[config.mk]
export PLATFORM = ihp-sg13g2
export DESIGN_NAME = pipe_hazard_ctrl_flat
export DESIGN_NICKNAME = d
export VERILOG_FILES = /design/src/rtl/cpu_pkg.sv /design/src/rtl/pipe_hazard_ctrl_if.sv /design/src/rtl/sat_counter.sv /design/src/rtl/pipe_hazard_ctrl.sv /design/src/flat_wrapper.sv
export SDC_FILE = /design/constraint.sdc
export NUM_CORES = 1
export LEC_CHECK = 0
export BUFFER_PORTS_ARGS = -buffer_cell sg13g2_buf_4
export CORE_ASPECT_RATIO = 0.7
export CORE_MARGIN = 30
export CORE_UTILIZATION = 55
export CTS_BUF_LIST = sg13g2_buf_4 sg13g2_buf_8 sg13g2_buf_16
export DETAILED_ROUTE_END_ITERATION = 8
export PLACE_DENSITY = 0.76
export SLEW_MARGIN = 40
export SYNTH_ARGS = -nofsm -noshare
export SYNTH_HDL_FRONTEND = slang
export SYNTH_HIERARCHICAL = 1
export SYNTH_SLANG_ARGS = --single-unit
[constraint.sdc]
create_clock -name clk -period 2.1 [get_ports clk]
set_input_delay 0.315 -clock clk [delete_from_list [all_inputs] [get_ports clk]]
set_output_delay 0.315 -clock clk [all_outputs]
set_load 0.05 [all_outputs]
[src/rtl/cpu_pkg.sv]
// Shared CPU definitions: FSM state encoding, counter width default and the
// pipeline-register control bundle used by the hazard controller.
package cpu_pkg;

    localparam int CNT_W_DEF = 32;

    typedef enum logic {
        ST_RUN  = 1'b0,
        ST_HALT = 1'b1
    } state_e;

    typedef struct packed {
        logic pc_en;
        logic ifid_en;
        logic ifid_flush;
        logic idex_flush;
    } ctrl_t;

    // Named control patterns; HOLD freezes PC and IF/ID and injects one bubble into EX.
    localparam ctrl_t CTRL_RESET = '{pc_en: 1'b0, ifid_en: 1'b0, ifid_flush: 1'b1, idex_flush: 1'b1};
    localparam ctrl_t CTRL_HOLD  = '{pc_en: 1'b0, ifid_en: 1'b0, ifid_flush: 1'b0, idex_flush: 1'b1};
    localparam ctrl_t CTRL_SQUASH = '{pc_en: 1'b1, ifid_en: 1'b1, ifid_flush: 1'b1, idex_flush: 1'b1};
    localparam ctrl_t CTRL_JUMP  = '{pc_en: 1'b1, ifid_en: 1'b1, ifid_flush: 1'b1, idex_flush: 1'b0};
    localparam ctrl_t CTRL_RUN   = '{pc_en: 1'b1, ifid_en: 1'b1, ifid_flush: 1'b0, idex_flush: 1'b0};

endpackage

[src/rtl/pipe_hazard_ctrl_if.sv]
// Hazard/branch event inputs and pipeline-register control outputs of the
// hazard controller; master is the pipeline side, slave is the controller.
interface pipe_hazard_ctrl_if;

    logic load_use;
    logic ex_is_branch;
    logic ex_branch_taken;
    logic id_jump;
    logic halt_req;
    logic resume;
    logic pc_en;
    logic ifid_en;
    logic ifid_flush;
    logic idex_flush;
    logic halted;

    modport master (
        output load_use, ex_is_branch, ex_branch_taken, id_jump, halt_req, resume,
        input  pc_en, ifid_en, ifid_flush, idex_flush, halted
    );

    modport slave (
        input  load_use, ex_is_branch, ex_branch_taken, id_jump, halt_req, resume,
        output pc_en, ifid_en, ifid_flush, idex_flush, halted
    );

endinterface

[src/rtl/sat_counter.sv]
// Saturating up-counter with synchronous active-low clear; holds at all-ones.
module sat_counter #(
    parameter int W = 32
) (
    input  logic         clk,
    input  logic         rst_n,
    input  logic         inc,
    output logic [W-1:0] cnt
);

    // NOTE: sequential state uses non-blocking assignment so every register samples pre-edge values.
    always_ff @(posedge clk) begin
        if (!rst_n) begin
            cnt <= '0;
        end else if (inc && (cnt != '1)) begin
            cnt <= cnt + 1'b1;
        end
    end

endmodule

[src/rtl/pipe_hazard_ctrl.sv]
// Pipeline hazard controller: PC/IF-ID/ID-EX enables and flushes, RUN/HALT FSM
// and saturating performance counters. Define HALT_RESUME_EN to allow leaving HALT on resume.
module pipe_hazard_ctrl
    import cpu_pkg::*;
#(
    parameter int CNT_W = CNT_W_DEF
) (
    input  logic              clk,
    input  logic              rst_n,
    pipe_hazard_ctrl_if.slave bus,
    output logic [CNT_W-1:0]  cycle_cnt,
    output logic [CNT_W-1:0]  stall_cnt,
    output logic [CNT_W-1:0]  uncond_cnt,
    output logic [CNT_W-1:0]  cond_cnt,
    output logic [CNT_W-1:0]  cond_taken_cnt
);

    state_e state, state_nxt;
    ctrl_t  ctrl;
    logic   halted;
    logic   inc_cycle, inc_stall, inc_uncond, inc_cond, inc_taken;
    logic   br_taken;

    assign br_taken = bus.ex_is_branch & bus.ex_branch_taken;

    always_ff @(posedge clk) begin
        if (!rst_n) begin
            state <= ST_RUN;
        end else begin
            state <= state_nxt;
        end
    end

    // NOTE: every variable written here gets a default first so no latch is inferred.
    always_comb begin
        state_nxt  = state;
        ctrl       = CTRL_RESET;
        halted     = 1'b0;
        inc_cycle  = 1'b0;
        inc_stall  = 1'b0;
        inc_uncond = 1'b0;
        inc_cond   = 1'b0;
        inc_taken  = 1'b0;

        if (rst_n) begin
            unique case (state)
                ST_RUN: begin
                    inc_cycle = 1'b1;
                    if (bus.halt_req) begin
                        ctrl      = CTRL_HOLD;
                        state_nxt = ST_HALT;
                    end else begin
                        inc_cond = bus.ex_is_branch;
                        // A taken branch squashes the ID instruction, so its stall/jump never applies.
                        if (br_taken) begin
                            ctrl      = CTRL_SQUASH;
                            inc_taken = 1'b1;
                        end else if (bus.load_use) begin
                            ctrl      = CTRL_HOLD;
                            inc_stall = 1'b1;
                        end else if (bus.id_jump) begin
                            ctrl       = CTRL_JUMP;
                            inc_uncond = 1'b1;
                        end else begin
                            ctrl = CTRL_RUN;
                        end
                    end
                end
                ST_HALT: begin
                    ctrl   = CTRL_HOLD;
                    halted = 1'b1;
`ifdef HALT_RESUME_EN
                    if (bus.resume) begin
                        state_nxt = ST_RUN;
                    end
`endif
                end
                default: state_nxt = ST_RUN;
            endcase
        end
    end

`ifndef HALT_RESUME_EN
    logic unused_resume;
    assign unused_resume = bus.resume;
`endif

    assign bus.pc_en      = ctrl.pc_en;
    assign bus.ifid_en    = ctrl.ifid_en;
    assign bus.ifid_flush = ctrl.ifid_flush;
    assign bus.idex_flush = ctrl.idex_flush;
    assign bus.halted     = halted;

    sat_counter #(.W(CNT_W)) u_cycle_cnt (
        .clk(clk), .rst_n(rst_n), .inc(inc_cycle), .cnt(cycle_cnt)
    );

    sat_counter #(.W(CNT_W)) u_stall_cnt (
        .clk(clk), .rst_n(rst_n), .inc(inc_stall), .cnt(stall_cnt)
    );

    sat_counter #(.W(CNT_W)) u_uncond_cnt (
        .clk(clk), .rst_n(rst_n), .inc(inc_uncond), .cnt(uncond_cnt)
    );

    sat_counter #(.W(CNT_W)) u_cond_cnt (
        .clk(clk), .rst_n(rst_n), .inc(inc_cond), .cnt(cond_cnt)
    );

    sat_counter #(.W(CNT_W)) u_cond_taken_cnt (
        .clk(clk), .rst_n(rst_n), .inc(inc_taken), .cnt(cond_taken_cnt)
    );

endmodule

[src/flat_wrapper.sv]
// flat-port wrapper written by rule: the top's interface ports become plain ports
module pipe_hazard_ctrl_flat import cpu_pkg::*;
#(
    parameter int CNT_W = CNT_W_DEF
)
  (clk, rst_n, cycle_cnt, stall_cnt, uncond_cnt, cond_cnt, cond_taken_cnt, bus_load_use, bus_ex_is_branch, bus_ex_branch_taken, bus_id_jump, bus_halt_req, bus_resume, bus_pc_en, bus_ifid_en, bus_ifid_flush, bus_idex_flush, bus_halted);
  pipe_hazard_ctrl_if bus_i ();
  input  logic clk;
  input  logic rst_n;
  output logic [CNT_W-1:0] cycle_cnt;
  output logic [CNT_W-1:0] stall_cnt;
  output logic [CNT_W-1:0] uncond_cnt;
  output logic [CNT_W-1:0] cond_cnt;
  output logic [CNT_W-1:0] cond_taken_cnt;
  input wire logic [$bits(bus_i.load_use)-1:0] bus_load_use;
  input wire logic [$bits(bus_i.ex_is_branch)-1:0] bus_ex_is_branch;
  input wire logic [$bits(bus_i.ex_branch_taken)-1:0] bus_ex_branch_taken;
  input wire logic [$bits(bus_i.id_jump)-1:0] bus_id_jump;
  input wire logic [$bits(bus_i.halt_req)-1:0] bus_halt_req;
  input wire logic [$bits(bus_i.resume)-1:0] bus_resume;
  output wire logic [$bits(bus_i.pc_en)-1:0] bus_pc_en;
  output wire logic [$bits(bus_i.ifid_en)-1:0] bus_ifid_en;
  output wire logic [$bits(bus_i.ifid_flush)-1:0] bus_ifid_flush;
  output wire logic [$bits(bus_i.idex_flush)-1:0] bus_idex_flush;
  output wire logic [$bits(bus_i.halted)-1:0] bus_halted;
  assign bus_i.load_use = bus_load_use;
  assign bus_i.ex_is_branch = bus_ex_is_branch;
  assign bus_i.ex_branch_taken = bus_ex_branch_taken;
  assign bus_i.id_jump = bus_id_jump;
  assign bus_i.halt_req = bus_halt_req;
  assign bus_i.resume = bus_resume;
  assign bus_pc_en = bus_i.pc_en;
  assign bus_ifid_en = bus_i.ifid_en;
  assign bus_ifid_flush = bus_i.ifid_flush;
  assign bus_idex_flush = bus_i.idex_flush;
  assign bus_halted = bus_i.halted;
  pipe_hazard_ctrl #(.CNT_W(CNT_W)) u_core (.clk(clk), .rst_n(rst_n), .bus(bus_i), .cycle_cnt(cycle_cnt), .stall_cnt(stall_cnt), .uncond_cnt(uncond_cnt), .cond_cnt(cond_cnt), .cond_taken_cnt(cond_taken_cnt));
endmodule
==> impl_metrics.tcl, run 1 <==
set metrics [dict create \
    route.detailed.drc 0 \
    clkSinkCount 161 \
    preCtsSetupSlack_ns 0.08014 \
    swShare_pct 14.54 \
    vias_per_cell 5.755 \
    powerDensity_mw_per_mm2 358.0 \
    p_int_uw 6454 \
    synth_area_sq_mm 0.01573 \
    routed_wl_microns 33390 \
    first_iter_violations 355 \
    post-cts-setup-buffers 0 \
    fanout_violations 1 \
    netlist_top_cells_count "dfrbpq_1 (161), o21ai_1 (111), a21oi_1 (91)" \
    arrival_ns 2.09 \
    fin_crit_ns 1.854 \
    min_period_over_period_pct 88.28 \
    clk_pin_slew_ns 0.03 \
    detail_route.first_pass.iterations 5 \
    cts_tree "built" \
    area_growth_pct 34.10 \
    diodes 0 \
    cts_root_buf "buf_8" \
    setup_viol 0 \
    pin_count 173 \
    portBuffers 171 \
    grt_pass1_vias 7895 \
    relSlewSlack_pct 85.01 \
    use_metal2_pct 20.24 \
    grt_pass1_wl_microns 51360 \
    gr-usage-metal4_pct 0 \
    via_count 7884 \
    status "complete, but fails checks" \
    dieHeight_microns 201.5 \
    syn_area_per_cell_sq_um 16.47 \
    rsz0062_at_grt "no" \
    start_util_pct 55.80 \
    critPathRequiredTime_ns 2.34 \
    dieArea_sq_mm 0.05282 \
    hold_class "input port to flop" \
    synth_area_leader_cell "dfrbpq_1" \
    yosysSeqAreaShare_pct 50.13 \
    grt_overflow_total 0 \
    timing_hold_violations_final 0 \
    grt_use_total_pct 8.196 \
    cp-end-kind "flop" \
    hpwl_microns 26400 \
    synth_cell_types 30 \
    ys.warnings.count 9 \
    reg2reg_slack_ns 0.25 \
    pwr-share-clk_pct 42.9 \
    worstMarginPinSlew_ns 0.3759 \
    syn_inst 955 \
    grt_max_degree 17 \
    fin_ws_ns 0.2462 \
    nets 1379 \
    ir_drop_mv 6.055 \
    std_cell_rows 37 \
    power_switching_uw 1098 \
    cts_resized 0 \
    synthFlopType "dfrbpq_1" \
    setup_tns_ns 0 \
    core_sq_mm 0.02820 \
    violations "max-fanout violations" \
    synth_top_area_share_pct 50.13 \
    synth_area_leaders "dfrbpq_1 (50%), o21ai_1 (6.4%), a21oi_1 (5.2%), nand4_1 (4.2%), or3_2 (3.2%)" \
    seqPwrFrac_pct 55.3 \
    die_w_microns 262.2 \
    power_frac_comb_pct 1.9 \
    nFillCells 1279 \
    ant_nets 0 \
    startpoint_type "flop" \
    antenna_found_initial 0 \
    place_congestion 0.5381 \
    numCtsBuffers 49 \
    grt_most_used_layer "Metal2" \
    fin_worst_skew_ns 0.005378 \
    drive_gt1_share_pct 20.22 \
    avgRoutedWirePerCell_microns 24.37 \
    synth.most_common_cell "dfrbpq_1" \
    report.final.slew_viol_count 0 \
    leakage_uw 0.5848 \
    drv_cap 0 \
    h-tree-depth 5 \
    path_max_fanout 7 \
    synth_seq_cells 161 \
    tapCellCount 0 \
    worstSetupPathType "flop to flop" \
    hold_buffers 0 \
    clock_latency_ns 0.37 \
    metal3_usage_pct 13.36 \
    clock_path_buffers 3 \
    fmax_ghz 0.5394 \
]
==> flip-flops by register name, indices dropped and copies added (netlist names) <==
| name | cells |
|---|---|
| u_core/u_cond_cnt/cnt | 32 |
| u_core/u_cond_taken_cnt/cnt | 32 |
| u_core/u_cycle_cnt/cnt | 32 |
| u_core/u_stall_cnt/cnt | 32 |
| u_core/u_uncond_cnt/cnt | 32 |
| u_core/state | 1 |
==> placed cells by master (no fill, tap or decap), types with 43 or more instances in the layout <==
cell type	instances
a21oi_1	91
buf_4	171
buf_1	64
nand2_1	57
and2_1	46
nor2_1	67
o21ai_1	111
tiehi	161
nand4_1	60
inv_1	43
dfrbpq_1	161
nand3_1	56
==> critical path: stages (launching register included) <==
cell and delay [ns]:
dfrbpq_1 0.19, nor2_2 0.09, nand2_1 0.11, nor2_1 0.20
nand2_1 0.14, nor4_2 0.28, o21ai_1 0.26, buf_1 0.19
or3_2 0.19, a21oi_1 0.07
==> cell type report <==
class	instances	area (sq um)	area share, %
repair buffers	236	2956	14.01
flip-flops and latches	161	7887	37.38
tie cells	161	1168	5.538
clock buffers	49	1504	7.129
clock inverters	1	5.443	0.02580
inverters	42	228.6	1.084
multi-input cells	720	7348	34.83
==> power groups by stage <==
stage	sequential [uW]	clock (uW)	combinational (uW)
global placement	4210	0	134
floorplan	4220	0	74.9
global route	4170	3410	156
detailed placement	4210	0	135
finish	4170	3240	140
CTS	4170	3290	135
==> path summary, 6_finish.rpt <==
check	to	from	cells after the start
hold reg to reg	u_core/u_cycle_cnt/cnt[18]$_SDFFE_PN0P_	u_core/u_cycle_cnt/cnt[18]$_SDFFE_PN0P_	2
setup / recovery	u_core/u_cond_taken_cnt/cnt[10]$_SDFFE_PN0P_	u_core/state$_SDFF_PN0_	9
hold / removal	u_core/state$_SDFF_PN0_	rst_n	2
setup reg to reg	u_core/u_cond_taken_cnt/cnt[10]$_SDFFE_PN0P_	u_core/state$_SDFF_PN0_	9
==> layer usage <==
layer,wire length [microns],part of all wire (%)
Metal2,18380,55
Metal3,14530,44
Metal4,459,1.4
Metal5,24,0.072
==> through the flow <==
stage	power (uW)	hold slack, ns	utilization, %	cells	instance area [sq um]
floorplan	4290	0.3153	-	1110	16860
global placement	4340	0.2961	69.47	1320	19590
detailed placement	4341	0.3018	69.47	1320	19590
CTS	7592	0.09301	74.83	1370	21100
global route	7742	0.08662	74.83	1370	21100
finish	7552	0.1190	74.83	1370	21100
==> logic make-up (layout without fill, tap and decap cells) <==
group,Yosys count,in the layout,synth area share [%]
AND/OR/NAND/NOR,462,462,29.80
buffers and inverters,68,328,2.883
other,6,161,0.2768
AO/OA/AOI/OAI,208,208,12.18
flip-flops,161,161,50.13
XOR/XNOR,45,45,4.152
multiplexers,5,5,0.5766
No activity file was read; power rests on OpenSTA's default activity.
==> run 2, diff against run 1 <==
REMOVE_ABC_BUFFERS = 1   (was unset)
SYNTH_HIERARCHICAL = unset   (was 1)
==> run 2 against run 1 <==
Compared with the run above:
- the flow still finishes with violations (max-fanout violations)
- register-to-register slack gained 0.17 ns
- worst hold slack better by 0.068 ns
- cell count is 5.8% higher
- core utilization is 2.1 points lower
- maximum frequency rose by 4.6%
- flip-flop and latch count stayed put
- die area up 5.8%
- sequential power hardly changed
- setup slack improved by 0.082 ns
- critical path type is now flop to primary output
- highest routed layer unchanged
==> impl_metrics.tcl, run 2 <==
set metrics [dict create \
    numCtsBuffers 49 \
    grt_pass1_wl_microns 56580 \
    route.detailed.drc 0 \
    h-tree-depth 5 \
    antenna_found_initial 0 \
    syn_inst 1086 \
    avgRoutedWirePerCell_microns 25.27 \
    report.final.slew_viol_count 0 \
    fin_crit_ns 1.772 \
    startpoint_type "flop" \
    grt_max_degree 17 \
    ys.warnings.count 1 \
    dieHeight_microns 207.0 \
    clk_pin_slew_ns 0.02 \
    pin_count 173 \
    layout_commonest_cell "buf_4" \
    place_congestion 0.5516 \
    hpwl_microns 28940 \
    synth_top_area_share_pct 46.44 \
    drive_gt1_share_pct 16.08 \
    std_cell_rows 38 \
    die_w_microns 270.0 \
    powerDensity_mw_per_mm2 348.0 \
    fanout_violations 1 \
    fin_worst_skew_ns 0.008469 \
    start_util_pct 56.37 \
    routed_wl_microns 36610 \
    relSlewSlack_pct 82.65 \
    synth_cell_types 31 \
    synthFlopType "dfrbpq_1" \
    post-cts-setup-buffers 0 \
    setup_viol 0 \
    hold-path-endpoint "u_core.state$_SDFF_PN0_" \
    clock_latency_ns 0.37 \
    rsz0062_at_grt "no" \
    netlist_top_cells_count "dfrbpq_1 (161), a21oi_1 (88), nor2_1 (88)" \
    area_growth_pct 29.03 \
    fmax_ghz 0.5645 \
    worstSetupPathType "flop to primary output" \
    yosysSeqAreaShare_pct 46.44 \
    cts_tree "built" \
    first_iter_violations 448 \
    min_path_cells 3 \
    cts_root_buf "buf_8" \
    arrival_ns 1.46 \
    slowest_stage "nor3_1" \
    synth_area_leader_cell "dfrbpq_1" \
    detail_route.first_pass.iterations 4 \
    status "complete, but fails checks" \
    violations "max-fanout violations" \
    critPathRequiredTime_ns 1.78 \
    grt_pass1_vias 8406 \
    clock_path_buffers 3 \
    hold_class "input port to flop" \
    preCtsSetupSlack_ns 0.2792 \
    cts_resized 0 \
    reg2reg_from "u_core.u_cond_cnt.cnt[16]$_SDFFE_PN0P_" \
    grt_use_total_pct 8.521 \
    crit_chain "or2_1 -> nor3_1 -> a21o_1 -> buf_4" \
    dieArea_sq_mm 0.05590 \
    ant_nets 0 \
    cpPeakStageDelay_ns 0.34 \
    synth_area_leaders "dfrbpq_1 (46%), mux2_1 (5.1%), a21oi_1 (4.7%), o21ai_1 (4.5%), or3_1 (4.5%)" \
    via_count 8561 \
    diodes 0 \
    grt_overflow_total 0 \
    hp-start "bus_halt_req" \
    r2r-end "u_core.u_cond_cnt.cnt[30]$_SDFFE_PN0P_" \
    final_cell_mix "buf_4 (171), dfrbpq_1 (161), tiehi (161), nor2_1 (88), a21oi_1 (88)" \
    vias_per_cell 5.908 \
    final_util_pct 72.73 \
    timing_hold_violations_final 0 \
    ff2ff_path_depth 7 \
    synth.most_common_cell "dfrbpq_1" \
    portBuffers 171 \
    syn_area_per_cell_sq_um 15.64 \
    min_period_over_period_pct 84.36 \
    stdcell_area_sq_mm 0.02191 \
    core_sq_mm 0.03013 \
    drv_cap 0 \
    reg2reg_slack_ns 0.42 \
    synth_area_sq_mm 0.01698 \
    ir_drop_mv 9.931 \
    hold_buffers 0 \
    tapCellCount 0 \
    nets 1458 \
    synth_seq_cells 161 \
    placed_cell_area_sq_mm 0.02040 \
    clkSinkCount 161 \
    path_max_fanout 6 \
    worstMarginPinSlew_ns 0.4349 \
    worst_hold_slack_ns 0.1871 \
    fin_ws_ns 0.3284 \
    leakage_uw 0.6585 \
    cp-end-kind "primary output" \
]
[run 2: cell types whose count changed after synthesis, moves of 26 or more]
| cell | before | now |
|---|---|---|
| o21ai_1 | 111 | 85 |
| or3_1 | 25 | 60 |
| mux2_1 | 5 | 48 |
| buf_1 | 21 | 67 |
| or3_2 | 35 | 0 |
| nor3_1 | 16 | 63 |
[run 2: worst max path at each step]
stage                                                         endpoint  cells past startpoint                     from
after global routing                                         bus_pc_en                      4  u_core.state$_SDFF_PN0_
after CTS                                                    bus_pc_en                      4  u_core.state$_SDFF_PN0_
after global placement    u_core.u_cond_taken_cnt.cnt[30]$_SDFFE_PN0P_                      6                    rst_n
after floorplan                                            bus_ifid_en                      3                    rst_n
final                                                        bus_pc_en                      4  u_core.state$_SDFF_PN0_
after detailed placement  u_core.u_cond_taken_cnt.cnt[30]$_SDFFE_PN0P_                      6                    rst_n
[run 2: cell type report]
type	count	area, sq um
Fill cell	1398	8217
Multi-Input combinational cell	784	8061
Sequential cell	161	7887
Timing Repair Buffer	247	3035
Clock buffer	49	1504
Tie cell	161	1168
Inverter	46	250.4
Clock inverter	1	5.443
[run 2: kinds of logic after synthesis]
kind of cell	share of synthesized area (%)
AOI/OAI and AO/OA	9.946
DFF	46.44
and+or+nand+nor	32.14
buffers and inverters	6.047
muxes	5.128
other	0.04274
xor gates and xnor gates	0.2564
[run 2: metrics by stage]
| step | TNS (ns) | cells | total power (uW) |
|---|---|---|---|
| 2_1_floorplan | -8.984 | 1152 | 4311 |
| 3_3_place_gp | 0 | 1399 | 4376 |
| 3_5_place_dp | 0 | 1399 | 4379 |
| 4_1_cts | 0 | 1449 | 7651 |
| 5_1_grt | 0 | 1449 | 7812 |
| 6_report | 0 | 1449 | 7625 |
[run 2: routing by layer]
layer / track usage [%] / routed length [microns] / up-vias
Metal4: 0 / 760 / 2
Metal5: 0 / 14 / -
Metal1: - / - / 4551
Metal3: 13.51 / 16040 / 196
Metal2: 21.42 / 19790 / 3812
[run 2: worst max-delay path: cells and delay by family (launching register included)]
family	cells	cell delay (ns)
buffers and inverters	1	0.16
DFF	1	0.23
AOI/OAI and AO/OA	1	0.21
and+or+nand+nor	2	0.49
[run 2: where the power goes]
part / internal (uW) / total [uW] / switching, uW
clock network: 2260 / 3280 / 1020
registers: 4170 / 4180 / 10.4
logic: 42.7 / 173 / 130
==> run 3, diff against run 2 <==
ABC_AREA = 1   (was unset)
PLACE_DENSITY = 0.77   (was 0.76)
clock period = 1.8 ns   (was 2.1 ns; I/O delays follow)
==> run 3 against run 2 <==
Compared with the run above:
- the run ends with max-fanout violations, negative setup slack unresolved
- critical path type is now flop to flop
- routed wire length up 88%
- sequential share of layout area down 5.5 points
- sequential power up 17%
- global-route usage up 4.2 points
- first-iteration DRC count rose to 4.0 times the previous value
- area after synthesis down 10%
- critical path depth up 17
- highest routed layer unchanged
- combinational power up 140%
- worst hold slack worse by 0.085 ns
- clock power up 23%
==> impl_metrics.tcl, run 3 <==
set metrics [dict create \
    status "complete, but fails checks" \
    violations "max-fanout violations, negative setup slack" \
    diodes 0 \
    start_util_pct 56.36 \
    reg2reg_slack_ns -1.07 \
    route.detailed.drc 0 \
    final_cell_mix "buf_1 (385), buf_4 (173), tiehi (161), dfrbpq_1 (151), inv_1 (102)" \
    synth_area_leaders "dfrbpq_1 (52%), nand2_1 (7.9%), nor2_1 (7.0%), nor3_1 (4.8%), inv_1 (4.3%)" \
    hpwl_microns 28950 \
    cts_tree "built" \
    core_sq_mm 0.02704 \
    relSlewSlack_pct 85.94 \
    leakage_uw 0.3891 \
    drive_gt1_share_pct 36.12 \
    fin_worst_skew_ns 0.01885 \
    tapCellCount 0 \
    syn_inst 1037 \
    dpl.cell_count 1580 \
    grt_pass1_vias 10412 \
    clock_latency_ns 0.39 \
    critPathRequiredTime_ns 2.03 \
    powerDensity_mw_per_mm2 359.9 \
    antenna_found_initial 0 \
    ir_drop_mv 7.342 \
    rsz0062_at_grt "yes" \
    std_cell_rows 36 \
    path_max_fanout 5 \
    dieHeight_microns 199.3 \
    swShare_pct 18.09 \
    avgRoutedWirePerCell_microns 37.07 \
    hold_class "input port to flop" \
    grt_max_degree 17 \
    clkSinkCount 161 \
    synth_area_sq_mm 0.01524 \
    hold_buffers 0 \
    fanout_violations 1 \
    power_switching_uw 1690 \
    nets 1861 \
    cts_root_buf "buf_8" \
    final_util_pct 96.00 \
    clock_path_buffers 3 \
    grt_pass1_wl_microns 75610 \
    syn_area_per_cell_sq_um 14.70 \
    netlist_top_cells_count "nand2_1 (165), dfrbpq_1 (161), nor2_1 (148)" \
    arrival_ns 3.10 \
    power_frac_comb_pct 4.5 \
    yosysSeqAreaShare_pct 51.75 \
    grt_overflow_total 0 \
    routed_wl_microns 68650 \
    layout.cells.non_filler 1852 \
    worst_hold_slack_ns 0.1017 \
    p_int_uw 7652 \
    die_w_microns 259.0 \
    vias_per_cell 6.692 \
    place_congestion 0.5610 \
    drv_cap 0 \
    placed_cell_area_sq_mm 0.02053 \
    preCtsSetupSlack_ns -0.5470 \
    cp-end-kind "flop" \
    pwr-share-clk_pct 43.4 \
    timing_hold_violations_final 0 \
    synth_seq_cells 161 \
    clk_pin_slew_ns 0.03 \
    detail_route.first_pass.iterations 5 \
    fmax_ghz 0.3484 \
    fin_ws_ns -1.070 \
    grt_use_total_pct 12.69 \
    stdcell_area_sq_mm 0.02596 \
    startpoint_type "flop" \
    h-tree-depth 5 \
    area_growth_pct 70.33 \
    synth.most_common_cell "nand2_1" \
    min_period_over_period_pct 159.5 \
    worstMarginPinSlew_ns 0.3524 \
    ys.warnings.count 1 \
    first_iter_violations 1789 \
    ant_nets 0 \
    numCtsBuffers 49 \
    setup_viol 160 \
    synth_area_leader_cell "dfrbpq_1" \
    layout_commonest_cell "buf_1" \
    synth_cell_types 30 \
    seqPwrFrac_pct 52.1 \
    fin_crit_ns 2.870 \
    worstSetupPathType "flop to flop" \
    dieArea_sq_mm 0.05161 \
    pin_count 173 \
    synth_top_area_share_pct 51.75 \
    report.final.slew_viol_count 0 \
    portBuffers 171 \
    via_count 12393 \
    synthFlopType "dfrbpq_1" \
]
## run 3: cell types whose count changed after synthesis, moves of 48 or more
cell | previous run | this run
mux2_1 | 48 | 0
or3_1 | 60 | 0
inv_1 | 46 | 120
o21ai_1 | 85 | 34
and2_1 | 67 | 16
nand2_1 | 58 | 165
nor2_1 | 88 | 148
## run 3: worst paths after layout
check	cells past startpoint	to	startpoint
worst max register to register	21	u_core.u_cycle_cnt.cnt[13]$_SDFFE_PN0P_	u_core.u_cycle_cnt.cnt[1]$_SDFFE_PN0P_
worst min register to register	2	u_core.u_uncond_cnt.cnt[21]$_SDFFE_PN0P_	u_core.u_uncond_cnt.cnt[21]$_SDFFE_PN0P_
worst min-delay path	2	u_core.state$_SDFF_PN0_	bus_halt_req
worst max-delay path	21	u_core.u_cycle_cnt.cnt[13]$_SDFFE_PN0P_	u_core.u_cycle_cnt.cnt[1]$_SDFFE_PN0P_
## run 3: critical path, cell delays in order, from the launching register on
cell and delay, ns:
dfrbpq_2 0.21, nand2_2 0.07, nor3_2 0.13, nand4_1 0.14, buf_2 0.12, nor3_2 0.12
buf_1 0.11, nand4_1 0.12, buf_2 0.12, nor3_2 0.10, nand4_1 0.18, nor3_2 0.15
nand4_1 0.11, buf_2 0.12, nor3_2 0.10, nand3_1 0.16, nor3_2 0.17, nor2_2 0.11
buf_8 0.12, buf_8 0.08, nand3_1 0.07, nand2_1 0.11
## run 3: cells by family (layout without fill, tap and decap cells)
kind of cell    Yosys count  count (layout)  share of synthesized area, %
simple gates            581             581                         32.40
xor+xnor                 20              20                         1.905
other cells               1             161                       0.04762
compound gates          111             111                         6.845
flops                   161             161                         51.75
buf+inv                 163             818                         7.048
## run 3: per-stage QoR
step                setup TNS (ns)  total power [uW]
global route               -139.20              9454
floorplan                  -169.40              5037
detailed placement          -58.38              5167
finish                     -118.45              9342
CTS                         -49.87              9037
global placement            -47.04              5163
## run 3: final cells by class
class / count / area, sq um
tie cells: 161 / 1168
repair buffers: 647 / 6998
multi-input cells: 712 / 7655
clock buffers: 49 / 1504
fillers: 403 / 1081
clock inverters: 1 / 5.443
inverters: 121 / 723.9
flip-flops and latches: 161 / 7905
## run 3: power groups by stage
stage | logic (uW) | registers [uW] | clock network (uW)
CTS | 313 | 4870 | 3860
global placement | 256 | 4910 | 0
detailed placement | 259 | 4910 | 0
global route | 435 | 4870 | 4150
finish | 421 | 4870 | 4050
floorplan | 110 | 4930 | 0
## run 3: routing by layer
metal	part of all wire (%)	global-route usage (%)	wire length [microns]	vias up
Metal1	-	-	-	4997
Metal2	45	32.77	30710	5881
Metal3	37	17.92	25380	1430
Metal4	18	1.898	12060	85
Metal5	0.73	0	503	-
## run 3: what timing repair did
item | in CTS | in global routing
pin swaps | 75 | 111
cloned | 0 | 0
setup endpoints to repair | 159 | 161
resized for setup | 216 | 237
setup buffers | 197 | 69
